<file path="src/rtl/pixel_stream_loader_if.sv">
// pixel_stream_loader_if: AXI4-Stream pixel channel between a video source and the loader
interface pixel_stream_loader_if #(
  parameter int DATA_WIDTH = 32
);
  logic                    tvalid;
  logic                    tready;
  logic [DATA_WIDTH-1:0]   tdata;
  logic [DATA_WIDTH/8-1:0] tkeep;
  logic                    tuser;
  logic                    tlast;
  modport master (output tvalid, tdata, tkeep, tuser, tlast, input tready);
  modport slave  (input tvalid, tdata, tkeep, tuser, tlast, output tready);
endinterface

</file>
<file path="src/rtl/pixel_stream_loader.sv">
// pixel_stream_loader: turns a row-major AXI4-Stream pixel raster into framebuffer writes
module pixel_stream_loader #(
  parameter int N_ROWS_MAX     = 64,
  parameter int N_COLS_MAX     = 256,
  parameter int DATA_WIDTH     = 32,
  parameter int CTRL_REG_WIDTH = 32,
  parameter int ADDR_WIDTH     = $clog2(N_ROWS_MAX * N_COLS_MAX)
) (
  input  logic                      S_AXIS_ACLK,
  input  logic                      S_AXIS_ARESETN,
  pixel_stream_loader_if.slave      s_axis,
  input  logic                      ctrl_en,
  input  logic [CTRL_REG_WIDTH-1:0] ctrl_n_rows,
  input  logic [CTRL_REG_WIDTH-1:0] ctrl_n_cols,
  input  logic                      i_swap_ack,
  input  logic                      i_status_clr,
  output logic                      o_we,
  output logic [ADDR_WIDTH-1:0]     o_waddr,
  output logic [DATA_WIDTH-1:0]     o_wdata,
  output logic [DATA_WIDTH/8-1:0]   o_wstrb,
  output logic                      o_frame_done,
  output logic [3:0]                o_status
);
  localparam int CW = $clog2(N_COLS_MAX) + 1;
  localparam int RW = $clog2(N_ROWS_MAX) + 1;
  typedef enum logic [1:0] {IDLE, ACTIVE, RESYNC, WAIT_SWAP} state_t;
  state_t                state, nxt;
  logic [CW-1:0]         col, n_cols, c, nc;
  logic [RW-1:0]         row, n_rows, r, nr;
  logic [ADDR_WIDTH-1:0] addr, a;
  logic acc, sof, bad, last_col, last_row, pix, short_err, long_err, ok, done, early;
  // A start-of-frame beat is evaluated as position (0,0) against the freshly presented
  // geometry, so restarts and single-column frames go through the same row checks.
  always_comb begin
    acc       = s_axis.tvalid & s_axis.tready;
    sof       = acc & ctrl_en & s_axis.tuser & (state != WAIT_SWAP);
    bad       = (ctrl_n_rows == '0) || (ctrl_n_cols == '0) ||
                (ctrl_n_rows > CTRL_REG_WIDTH'(N_ROWS_MAX)) ||
                (ctrl_n_cols > CTRL_REG_WIDTH'(N_COLS_MAX));
    c         = sof ? '0 : col;
    r         = sof ? '0 : row;
    a         = sof ? '0 : addr;
    nc        = sof ? CW'(ctrl_n_cols) : n_cols;
    nr        = sof ? RW'(ctrl_n_rows) : n_rows;
    last_col  = c == nc - CW'(1);
    last_row  = r == nr - RW'(1);
    pix       = acc & ctrl_en & (sof ? !bad : state == ACTIVE);
    short_err = pix & s_axis.tlast & !last_col;
    long_err  = pix & last_col & !s_axis.tlast;
    ok        = pix & !short_err & !long_err;
    done      = ok & last_col & last_row;
    early     = acc & ctrl_en & s_axis.tuser & (state == ACTIVE);
    nxt       = !ctrl_en               ? IDLE :
                (sof & bad)            ? IDLE :
                (short_err | long_err) ? RESYNC :
                done                   ? WAIT_SWAP :
                ok                     ? ACTIVE :
                (state == WAIT_SWAP && i_swap_ack) ? IDLE : state;
  end
  // State, counters, latched geometry, registered write port and sticky status.
  always_ff @(posedge S_AXIS_ACLK or negedge S_AXIS_ARESETN) begin
    if (!S_AXIS_ARESETN) begin
      state        <= IDLE;
      s_axis.tready <= 1'b0;
      col          <= '0;
      row          <= '0;
      addr         <= '0;
      n_cols       <= '0;
      n_rows       <= '0;
      o_we         <= 1'b0;
      o_waddr      <= '0;
      o_wdata      <= '0;
      o_wstrb      <= '0;
      o_frame_done <= 1'b0;
      o_status     <= '0;
    end else begin
      state         <= nxt;
      s_axis.tready <= ctrl_en & (nxt != WAIT_SWAP);
      o_we          <= ok;
      o_frame_done  <= done;
      o_status      <= (o_status & ~{4{i_status_clr}}) | {sof & bad, early, long_err, short_err};
      if (sof && !bad) begin
        n_cols <= nc;
        n_rows <= nr;
      end
      if (ok) begin
        o_waddr <= a;
        o_wdata <= s_axis.tdata;
        o_wstrb <= s_axis.tkeep;
        col     <= last_col ? '0 : c + CW'(1);
        row     <= done ? '0 : last_col ? r + RW'(1) : r;
        addr    <= done ? '0 : a + ADDR_WIDTH'(1);
      end
    end
  end
endmodule

</file>
<file path="src/flat_wrapper.sv">
// flat-port wrapper written by rule: the top's interface ports become plain ports
module pixel_stream_loader_flat 
#(
  parameter int N_ROWS_MAX     = 64,
  parameter int N_COLS_MAX     = 256,
  parameter int DATA_WIDTH     = 32,
  parameter int CTRL_REG_WIDTH = 32,
  parameter int ADDR_WIDTH     = $clog2(N_ROWS_MAX * N_COLS_MAX)
)
  (S_AXIS_ACLK, S_AXIS_ARESETN, ctrl_en, ctrl_n_rows, ctrl_n_cols, i_swap_ack, i_status_clr, o_we, o_waddr, o_wdata, o_wstrb, o_frame_done, o_status, s_axis_tvalid, s_axis_tdata, s_axis_tkeep, s_axis_tuser, s_axis_tlast, s_axis_tready);
  pixel_stream_loader_if #(.DATA_WIDTH(DATA_WIDTH)) s_axis_i ();
  input  logic S_AXIS_ACLK;
  input  logic S_AXIS_ARESETN;
  input  logic ctrl_en;
  input  logic [CTRL_REG_WIDTH-1:0] ctrl_n_rows;
  input  logic [CTRL_REG_WIDTH-1:0] ctrl_n_cols;
  input  logic i_swap_ack;
  input  logic i_status_clr;
  output logic o_we;
  output logic [ADDR_WIDTH-1:0] o_waddr;
  output logic [DATA_WIDTH-1:0] o_wdata;
  output logic [DATA_WIDTH/8-1:0] o_wstrb;
  output logic o_frame_done;
  output logic [3:0] o_status;
  input wire logic [$bits(s_axis_i.tvalid)-1:0] s_axis_tvalid;
  input wire logic [$bits(s_axis_i.tdata)-1:0] s_axis_tdata;
  input wire logic [$bits(s_axis_i.tkeep)-1:0] s_axis_tkeep;
  input wire logic [$bits(s_axis_i.tuser)-1:0] s_axis_tuser;
  input wire logic [$bits(s_axis_i.tlast)-1:0] s_axis_tlast;
  output wire logic [$bits(s_axis_i.tready)-1:0] s_axis_tready;
  assign s_axis_i.tvalid = s_axis_tvalid;
  assign s_axis_i.tdata = s_axis_tdata;
  assign s_axis_i.tkeep = s_axis_tkeep;
  assign s_axis_i.tuser = s_axis_tuser;
  assign s_axis_i.tlast = s_axis_tlast;
  assign s_axis_tready = s_axis_i.tready;
  pixel_stream_loader #(.N_ROWS_MAX(N_ROWS_MAX), .N_COLS_MAX(N_COLS_MAX), .DATA_WIDTH(DATA_WIDTH), .CTRL_REG_WIDTH(CTRL_REG_WIDTH), .ADDR_WIDTH(ADDR_WIDTH)) u_core (.S_AXIS_ACLK(S_AXIS_ACLK), .S_AXIS_ARESETN(S_AXIS_ARESETN), .s_axis(s_axis_i), .ctrl_en(ctrl_en), .ctrl_n_rows(ctrl_n_rows), .ctrl_n_cols(ctrl_n_cols), .i_swap_ack(i_swap_ack), .i_status_clr(i_status_clr), .o_we(o_we), .o_waddr(o_waddr), .o_wdata(o_wdata), .o_wstrb(o_wstrb), .o_frame_done(o_frame_done), .o_status(o_status));
endmodule
</file>
<file path="config.mk">
export PLATFORM = ihp-sg13g2
export DESIGN_NAME = pixel_stream_loader_flat
export DESIGN_NICKNAME = d
export VERILOG_FILES = /design/src/rtl/pixel_stream_loader_if.sv /design/src/rtl/pixel_stream_loader.sv /design/src/flat_wrapper.sv
export SDC_FILE = /design/constraint.sdc
export NUM_CORES = 1
export LEC_CHECK = 0
export BUFFER_PORTS_ARGS = -buffer_cell sg13g2_buf_2
export CAP_MARGIN = 20
export CORE_ASPECT_RATIO = 0.6
export CORE_MARGIN = 24
export CORE_UTILIZATION = 50
export DETAILED_ROUTE_END_ITERATION = 12
export MAX_ROUTING_LAYER = Metal4
export PLACE_DENSITY = 0.84
export SKIP_CTS_REPAIR_TIMING = 1
export SLEW_MARGIN = 20
export SYNTH_ARGS = -nofsm -noshare
export SYNTH_HDL_FRONTEND = slang
export SYNTH_SLANG_ARGS = --single-unit
</file>
<file path="constraint.sdc">
create_clock -name S_AXIS_ACLK -period 3 [get_ports S_AXIS_ACLK]
set_input_delay 0.15 -clock S_AXIS_ACLK [delete_from_list [all_inputs] [get_ports S_AXIS_ACLK]]
set_output_delay 0.15 -clock S_AXIS_ACLK [all_outputs]
set_load 0.02 [all_outputs]
</file>
; After elaboration in Yosys (flattened, before gate mapping)
; Index checks and enable logic that the tools add are counted.
; W data, S select, Z words.
[totals]
ff_bits = 105
out_inout_bits = 57
[classes]
add_sub_neg = 5
magnitude_cmp = 2
n_eq_ne = 6
n_mux = 16
n_bitwise = 20
reduce_logical = 12
[ops]
columns = cell, count
row1 = $logic_not A32 Y1, 2
row2 = $gt A32 B7 Y1 const B, 1
row3 = $gt A32 B9 Y1 const B, 1
row4 = $mux W14, 2
row5 = $mux W7, 4
row6 = $mux W9, 3
row7 = $and A1 B1 Y1, 16
row8 = $add A14 B1 Y14 const B, 1
row9 = $mux W2, 6
row10 = $add A9 B1 Y9 const B, 1
row11 = $eq A9 B9 Y1, 1
row12 = $sub A9 B1 Y9 const B, 1
row13 = $add A7 B1 Y7 const B, 1
row14 = $eq A7 B7 Y1, 1
row15 = $sub A7 B1 Y7 const B, 1
row16 = $logic_not A1 Y1, 5
row17 = $and A4 B4 Y4, 1
row18 = $ne A2 B2 Y1 const B, 2
row19 = $not A4 Y4, 1
row20 = $or A4 B4 Y4, 1
row21 = $logic_or A1 B1 Y1, 3
row22 = $eq A2 B1 Y1 const B, 1
row23 = $eq A2 B2 Y1 const B, 1
row24 = $logic_and A1 B1 Y1, 2
row25 = other kinds (2), 2

; Longest topological paths before layout
; Gate-level depths: netlist (run 1).
[logic_depth]
ltp_word = 20
ltp_mapped = 15

; Least setup slack after synthesis (run 1)
; No wires, ideal clock.
[synth_timing]
path_type = flip-flop to flip-flop
from = register u_core.s_axis.tready (netlist name)
to = register u_core.o_wdata[18]
t_arrival_ns = 1.697
slack_ns = 1.181
stages_incl_launch_ff = 15
period_less_slack_ns = 1.819
cell_sequence = dfrbpq_1 and3_2 and3_1 buf_2 and4_1 nand4_1 buf_4 a21oi_2 nand2b_2 and2_1 buf_8 inv_8 buf_8 buf_8 mux2_1
[synth_via]
elab_chain_len = 12
word_cells_on_any_way = 19
classes_between = add/sub: 1 / eq/ne: 1 / mux: 3 / bitwise: 11 / reduce/logical: 3
[synth_rtl]
columns = element, line
row1 = $and A1 B1 Y1 *, pixel_stream_loader.sv:35  ; acc = s_axis.tvalid & s_axis.tready;
row2 = $and A1 B1 Y1 *, "pixel_stream_loader.sv:36, pixel_stream_loader.sv:47"
row3 = $and A1 B1 Y1 (2 in series), pixel_stream_loader.sv:36  ; sof = acc & ctrl_en & s_axis.tuser & (state != WAIT_SWAP);
row4 = $mux W9, pixel_stream_loader.sv:43  ; nc = sof ? CW'(ctrl_n_cols) : n_cols;
row5 = $sub A9 B1 Y9, pixel_stream_loader.sv:45  ; last_col = c == nc - CW'(1);
row6 = $eq A9 B9 Y1, pixel_stream_loader.sv:45
row7 = $logic_not A1 Y1, pixel_stream_loader.sv:48  ; short_err = pix & s_axis.tlast & !last_col;
row8 = $and A1 B1 Y1, pixel_stream_loader.sv:48
row9 = $logic_not A1 Y1, pixel_stream_loader.sv:50  ; ok = pix & !short_err & !long_err;
row10 = $and A1 B1 Y1, pixel_stream_loader.sv:50
row11 = $and A1 B1 Y1 *, pixel_stream_loader.sv:50
row12 = end signal: assignment, pixel_stream_loader.sv:88  ; o_wdata <= s_axis.tdata;
row13 = end: declaration, pixel_stream_loader.sv:19  ; output logic [DATA_WIDTH-1:0] o_wdata,
; Mark *: on every way between the ends. The rest lies on a longest branch, timed or not.
; A chain may end at the register's enable or synchronous reset.

; Worst setup path after layout (run 1)
[layout_timing]
from = register u_core.state[1]
to = register u_core.o_waddr[10]
[layout_via]
elab_chain_len = 10
word_cells_on_any_way = 19
classes_between = add/sub: 1 / eq/ne: 3 / mux: 4 / bitwise: 8 / reduce/logical: 3
[layout_rtl]
columns = element, line
row1 = start: declaration, pixel_stream_loader.sv:27  ; state_t state, nxt;
row2 = start signal: assignment, pixel_stream_loader.sv:77  ; state <= nxt;
row3 = $ne A2 B2 Y1, pixel_stream_loader.sv:36
row4 = $and A1 B1 Y1, pixel_stream_loader.sv:36
row5 = $mux W9, pixel_stream_loader.sv:43
row6 = $sub A9 B1 Y9, pixel_stream_loader.sv:45
row7 = $eq A9 B9 Y1, pixel_stream_loader.sv:45
row8 = $logic_not A1 Y1, pixel_stream_loader.sv:48
row9 = $and A1 B1 Y1, pixel_stream_loader.sv:48
row10 = $logic_not A1 Y1, pixel_stream_loader.sv:50
row11 = $and A1 B1 Y1 (2 in series), pixel_stream_loader.sv:50
row12 = end signal: assignment, pixel_stream_loader.sv:71  ; o_waddr <= '0;
row13 = end signal: assignment, pixel_stream_loader.sv:87  ; o_waddr <= a;
row14 = end: declaration, pixel_stream_loader.sv:18  ; output logic [ADDR_WIDTH-1:0] o_waddr,
; Parallel ways exist; a longest one is shown, timed or not.

==> results of run 1 <==
-- report_power, final --
| group | total (mW) | internal [mW] | switching (mW) |
|---|---|---|---|
| registers | 1.87 | 1.87 | 0.000392 |
| clock network | 1.21 | 0.805 | 0.405 |
| logic | 0.0987 | 0.0468 | 0.0518 |
| total | 3.18 | 2.72 | 0.457 |
-- path summary, 6_finish.rpt --
| check | from | end | slack [ns] | cells past startpoint |
|---|---|---|---|---|
| worst max-delay path | u_core.state[1] | u_core.o_waddr[10] | 0.50 | 14 |
| worst min-delay path | ctrl_en | u_core.s_axis.tready | 0.02 | 3 |
| worst max register to register | u_core.state[1] | u_core.o_waddr[10] | 0.50 | 14 |
| worst min register to register | u_core.o_waddr[3] | u_core.o_waddr[3] | 0.29 | 2 |
| max in group asynchronous | S_AXIS_ARESETN | u_core.col[6] | 2.15 | 4 |
| min in group asynchronous | S_AXIS_ARESETN | u_core.addr[9] | 0.07 | 1 |
-- layer usage --
metal | vias to the layer above | part of all wire [%] | GRT usage, %
Metal4 | 0 | 2.7 | 0.0816
Metal2 | 2281 | 57 | 22.3
Metal5 | - | 0 | -
Metal1 | 2526 | - | -
Metal3 | 129 | 41 | 12.6
-- synthesized netlist by cell type (all sizes together) (5+ instances only) --
cell type / n
nor2b: 12
a21oi: 25
a22oi: 10
a21o: 18
nand2: 48
mux2: 56
nor3: 13
xnor2: 12
nand3b: 5
dfrbpq: 105
nor2: 19
nand2b: 12
buf: 42
o21ai: 61
nand3: 28
and2: 17
nor4: 26
inv: 31
xor2: 5
nand4: 15
and3: 7
-- sequential cells by signal, summed over array words and instances (netlist names), 7 cells and up --
signal          count
u_core.o_wdata     32
u_core.addr        14
u_core.o_waddr     14
u_core.col          9
u_core.n_cols       9
u_core.n_rows       7
u_core.row          7
-- per-stage QoR --
step           util, %  cell area (sq um)  cells
6_report          63.8              12400    783
3_3_place_gp      59.7              11700    759
2_1_floorplan        -              10200    581
5_1_grt           63.8              12400    783
4_1_cts           63.8              12400    783
3_5_place_dp      59.7              11700    759
-- cells by family (layout without fill, tap and decap cells) --
group	after synthesis	after routing
buffers and inverters	73	275
xor gates and xnor gates	17	17
and+or+nand+nor	214	214
AOI/OAI and AO/OA	116	116
DFF	105	105
muxes	56	56
-- cell type report --
type / count / area [sq um]
Fill cell: 975 / 7070
Sequential cell: 105 / 5140
Multi-Input combinational cell: 403 / 4440
Timing Repair Buffer: 220 / 1890
Clock buffer: 17 / 749
Inverter: 31 / 181
Clock inverter: 7 / 38.1
-- critical path: cells and delay by family (launching register included) --
kind / cells / cell delay [ns]
DFF: 1 / 0.21
buffers and inverters: 5 / 0.72
AOI/OAI and AO/OA: 3 / 0.47
and+or+nand+nor: 6 / 0.96
==> results by group, run 1 <==
Cells and area
  – Share of cells above drive strength 1: about 24%
  – Nets: around 890
  – Commonest non-fill, non-tap cells in the layout: buf_2 (164), dfrbpq_1 (105), o21ai_1 (61)
  – Syn-to-layout area delta: 21.9%
  – ANT cells: 0
  – Commonest non-fill, non-tap cell in the layout: buf_2

Clock tree
  – Clock Sinks: ~110
  – CTS tree: done
  – Worst-path clk slew: 0.03 ns
  – Clk buf depth: 2
  – CTS Buf Count: 17
  – H-tree depth: 4
  – Worst-skew pair later-pin latency: 0.30 ns
  – Root Buffer: buf_8

Setup path
  – CP Cell Sequence: nand2_1 > and3_1 > buf_1 > or4_1 > a21o_1 > a221oi_1 > nand2_1 > and2_1 > inv_8 > buf_1 > buf_1 > buf_1 > nand3_1 > o21ai_1
  – Worst Path Max Fanout: 8
  – Critical path endpoint category: flop
  – Critical Path Source Type: flop
  – Worst Path Arrival: approximately 2.7 ns
  – Worst path required time: roughly 3.2 ns
  – Most frequent CP cell: buf_1
  – Crit path largest cell delay: 0.31 ns
  – Setup Crit Path Kind: flop to flop
  – Slowest cell on the critical path: a221oi_1

Timing
  – Final TNS setup: 0 ns
  – Max-fanout violation count: 1
  – WHS: roughly 0.016 ns
  – Final hold vios: 0
  – Fmax: 0.399 GHz
  – Max-slew headroom: a little under nine tenths
  – RSZ-0062 raised after global routing: no
  – Final period utilization: a little over four fifths
  – Endpoints failing setup: 0
  – Pins over their slew limit: 0
  – Worst slew pin tran: about 0.36 ns
  – Clk_skew: 0.00876 ns
  – Worst setup margin: a little under 0.5 ns
  – Final worst path period need: 2.50 ns

Route
  – DRC: 0
  – First DRT Iteration DRCs: between 300 and 400
  – First drt pass iteration count: 4
  – Post-route ant nets: 0
  – Final WL: about 24,000 microns
  – Routed via count: approximately 4,900
  – Vias per inst: 6.30
  – Metal4 routed WL: about 650 microns
  – Metal3 WL: around 9700 microns
  – Wirelength per Cell: between 30 and 40 microns
  – WL Metal2: between 10,000 and 15,000 microns

Yosys
  – Syn Nets: about 690
  – Post-synthesis simple-gate area fraction: approximately a fifth
  – Post-synthesis mux area share: 9.96%
  – Largest family of logic cells by synthesized area: simple AND/OR/NAND/NOR gates
  – Post-Syn Instances: slightly below 600
  – Cell taking the most area after synthesis: dfrbpq_1
  – Compound-Gate Fraction of Synth Area: a little under an eighth
  – Avg Cell Area, Syn: approximately 18 sq um
  – Ys flop type: dfrbpq_1
  – Xor-xnor portion of the synthesized cell area: 2.42%
  – Post-synthesis sequential area ratio: between 50% and 60%
  – Number of distinct library cells after synthesis: 35
  – Cells taking the most area after synthesis: dfrbpq_1 (50%), mux2_1 (10%), o21ai_1 (5.4%), nand2_1 (3.4%), nand3_1 (2.5%)
  – Synthesized flop and latch total: 105
  – Post-synth top area share: 50.4%
  – Synth warn: 1
  – Cell Area, Synth: 10,200 sq um

Floorplanning
  – Total die area: 36,900 sq um
  – Core ar.: 19,500 sq um
  – IO Pins: ~170
  – Die height: between 150 and 200 microns
  – Rows: 28
  – Die W: approximately 230 microns
  – Initial Util: 52.3%
  – Tap Cells: 0

Place
  – HPWL reported at the end of detailed placement: roughly 19,000 microns
  – Dpl ws: 0.551 ns
  – PortBufs: 164
  – GP Congestion: 0.658

Pwr
  – Power, Total: about 3.2 mW
  – VDD IR max: between 2000 and 3000 uV
  – Total leakage power: 520 nW
  – Cell area power density: between 200 and 300 nW/um^2

Run status
  – Failing checks: fanout limit
  – Outcome: complete, but fails checks

Job
  – Max Cap Viol: 0

Worst hold path
  – Hold Path Class: primary input to flop

GRT
  – Initial antenna violation count: 0
  – GRT overflow: 0
  – Vias in the first global route: around 5,200
  – Largest net degree at the start of global routing: 17
  – Total GRT Usage: 11.7%
  – First-pass GRT wire length: between 30,000 and 40,000 microns
Power figures use the tool's default switching activity.
==> run 2: changes to the inputs <==
- ABC_AREA: default -> 1
- CORE_UTILIZATION: 50 -> 49
- PLACE_DENSITY: 0.84 -> 0.85
- clock period: 3 -> 2.3 ns (I/O delays scaled with it)
==> run 2 against run 1 <==
Against the previous run: critical path type unchanged; clock-buffer cell count did not move; routed wire length is 8.9% higher; largest cell class unchanged; non-clock buffer count grew 84; sequential share of layout area decreased by 5.4 points; global-route usage is 0.22 points lower; via count up 15%; the run ends with fanout limit, setup timing unresolved; clock power grew 31%.
==> results by group, run 2 <==
Timing
  – Final hold vios: 0 (unchanged)
  – Worst setup margin: -0.0368 ns (-0.532 ns)
  – WHS: 0.0176 ns (+0.00121 ns)
  – Fmax: 0.428 GHz (+7.2%)
  – Final worst path period need: 2.34 ns (-0.168 ns)
  – Final TNS setup: -0.0368 ns (-0.0368 ns)
  – Final period utilization: 102% (+18 points)
  – Endpoints failing setup: 1 (+1)
  – Clk_skew: 0.00332 ns (-0.00545 ns)
  – Max-slew headroom: 88.6% (+3.1 points)
  – Worst slew pin tran: 0.287 ns (-0.0770 ns)
  – Pins over their slew limit: 0 (unchanged)
  – RSZ-0062 raised after global routing: yes
  – Max-fanout violation count: 1 (unchanged)

Floorplanning
  – Die height: 161 microns (+1.4%)
  – Core ar.: 20,600 sq um (+5.7%)
  – Tap Cells: 0 (unchanged)
  – Total die area: 38,000 sq um (+3.1%)
  – Initial Util: 50.5% (-1.8 points)
  – IO Pins: 165 (unchanged)
  – Die W: 236 microns (+1.6%)
  – Rows: 29 (+3.6%)

Clock tree
  – CTS Buf Count: 17 (unchanged)
  – Worst-skew pair later-pin latency: 0.29 ns (about the same)
  – Worst-path clk slew: 0.03 ns (about the same)
  – Root Buffer: buf_8
  – CTS tree: done
  – Clk buf depth: 2 (unchanged)
  – Clock Sinks: 105 (unchanged)
  – H-tree depth: 4 (unchanged)

Cells and area
  – Nets: 1,088 (+23%)
  – Share of cells above drive strength 1: 28.0% (+3.8 points)
  – Commonest non-fill, non-tap cell in the layout: buf_2
  – ANT cells: 0 (unchanged)
  – Largest Register: u_core.o_wdata
  – Filler Cell Count: 914 (-6.3%)
  – Max reg flops: 32 (unchanged)
  – Largest regs: u_core.o_wdata: 32 flops, u_core.addr: 14 flops, u_core.o_waddr: 14 flops
  – Commonest non-fill, non-tap cells in the layout: buf_2 (175), dfrbpq_1 (103), nand2_1 (96)
  – Syn-to-layout area delta: 37.5%

Yosys
  – Number of distinct library cells after synthesis: 33 (-5.7%)
  – Cells taking the most area after synthesis: dfrbpq_1 (49%), nand2_1 (8.4%), mux2_1 (7.5%), o21ai_1 (6.1%), inv_1 (4.3%)
  – Avg Cell Area, Syn: 15.3 sq um (-13%)
  – Post-synthesis sequential area ratio: 49.4% (-1.0 points)
  – Synthesized flop and latch total: 105 (unchanged)
  – Ys flop type: dfrbpq_1
  – Commonest cells in the netlist: nand2_1 (120), dfrbpq_1 (105), inv_1 (83), o21ai_1 (70), nor2_1 (61)
  – Count leader, synth: nand2_1
  – Cell Area, Synth: 10,400 sq um (+2.1%)
  – Synth warn: 1 (unchanged)
  – Syn Nets: 791 (+15%)
  – Post-Syn Instances: 683 (+18%)
  – Post-synth top area share: 49.4% (-1.0 points)
  – Cell taking the most area after synthesis: dfrbpq_1

Setup path
  – Worst path required time: 2.47 ns (-0.69 ns)
  – Setup Crit Path Kind: flop to flop
  – Critical Path Source Type: flop
  – Worst Path Max Fanout: 4 (-4)
  – Worst Path Arrival: 2.51 ns (-0.16 ns)
  – Critical path endpoint category: flop

Route
  – Wirelength per Cell: 26.3 microns (-13%)
  – Routed via count: 5,668 (+15%)
  – First drt pass iteration count: 4 (unchanged)
  – First DRT Iteration DRCs: 308 (-6.9%)
  – Vias per inst: 5.75 (-8.7%)
  – Post-route ant nets: 0 (unchanged)
  – Final WL: 25,900 microns (+8.9%)
  – DRC: 0 (unchanged)

Worst hold path
  – Hold Path Class: primary input to flop

GRT
  – GRT overflow: 0 (unchanged)
  – Largest net degree at the start of global routing: 17 (unchanged)
  – Vias in the first global route: 5,577 (+6.8%)
  – Total GRT Usage: 11.5% (-0.22 points)
  – Initial antenna violation count: 0 (unchanged)
  – First-pass GRT wire length: 36,800 microns (+0.49%)

Pwr
  – Cell area power density: 301 nW/um^2 (+18%)
  – VDD IR max: 5710 uV (+91%)
  – Total leakage power: 520 nW (about the same)
  – Power, Total: 4.31 mW (+36%)

Job
  – Max Cap Viol: 0 (unchanged)

Run status
  – Outcome: complete, but fails checks
  – Failing checks: fanout limit, setup timing

Place
  – GP Congestion: 0.663 (+0.87%)
  – HPWL reported at the end of detailed placement: 20,000 microns (+2.8%)
  – PortBufs: 164 (unchanged)
[run 2: critical path: stages (launching register included)]
cell      delay (ns)
dfrbpq_2        0.19
nand3_1         0.12
nor3_2          0.17
buf_2           0.14
buf_1           0.07
o21ai_1         0.11
nand3_1         0.08
buf_1           0.08
nand2_1         0.06
nand3_1         0.06
nand2_2         0.06
nor2_2          0.06
nand2_2         0.06
nor2_2          0.07
buf_1           0.09
nand4_1         0.19
nor3_2          0.23
nand3_1         0.16
nand2_1         0.07
nand3_1         0.09
nand2_1         0.05
[run 2: metrics by stage]
| step | area (sq um) | utilization [%] | instances | setup slack [ns] |
|---|---|---|---|---|
| after global routing | 14300 | 69.5 | 985 | -0.222 |
| after global placement | 12400 | 60.2 | 911 | 0.0646 |
| final | 14300 | 69.5 | 985 | -0.0368 |
| after CTS | 13200 | 64.1 | 935 | -0.0428 |
| after detailed placement | 12400 | 60.2 | 911 | -0.0200 |
| after floorplan | 10400 | - | 683 | 0.231 |
[run 2: worst paths after layout]
kind                                      start                 end  slack, ns  cells past startpoint
setup reg to reg           u_core.s_axis.tready       u_core.row[6]      -0.04                     20
min in group asynchronous        S_AXIS_ARESETN     u_core.addr[10]       0.04                      1
hold reg to reg              u_core.o_waddr[11]  u_core.o_waddr[11]       0.29                      2
setup / recovery           u_core.s_axis.tready       u_core.row[6]      -0.04                     20
max in group asynchronous        S_AXIS_ARESETN    u_core.n_rows[3]       1.49                      4
hold / removal                 s_axis_tdata[16]  u_core.o_wdata[16]       0.02                      2
[run 2: layer usage]
layer   routed length (microns)  GRT usage [%]  vias up
Metal1                        -              -     2946
Metal2                    14100           20.0     2586
Metal3                    11100           13.8      136
Metal4                      762         0.0915        0
Metal5                        0              -        -
[run 2: layout make-up]
cell class / instances / area [sq um] / share of cell area [%]
clock buffers: 17 / 749 / 5.23
clock inverters: 7 / 38.1 / 0.266
flip-flops and latches: 105 / 5150 / 35.9
repair buffers: 304 / 3240 / 22.6
multi-input cells: 467 / 4660 / 32.5
inverters: 85 / 495 / 3.46
[run 2: cell families after synthesis]
logic type	after synthesis	share of synthesized area (%)
DFF	105	49.4
and+or+nand+nor	318	25.9
buffers and inverters	111	7.33
muxes	43	7.49
AOI/OAI and AO/OA	97	8.65
xor gates and xnor gates	9	1.25
[run 2: where the power goes]
part,switching [mW],internal [mW]
Sequential,0.00815,2.45
Clock,0.526,1.05
Combinational,0.143,0.135
Total,0.677,3.64
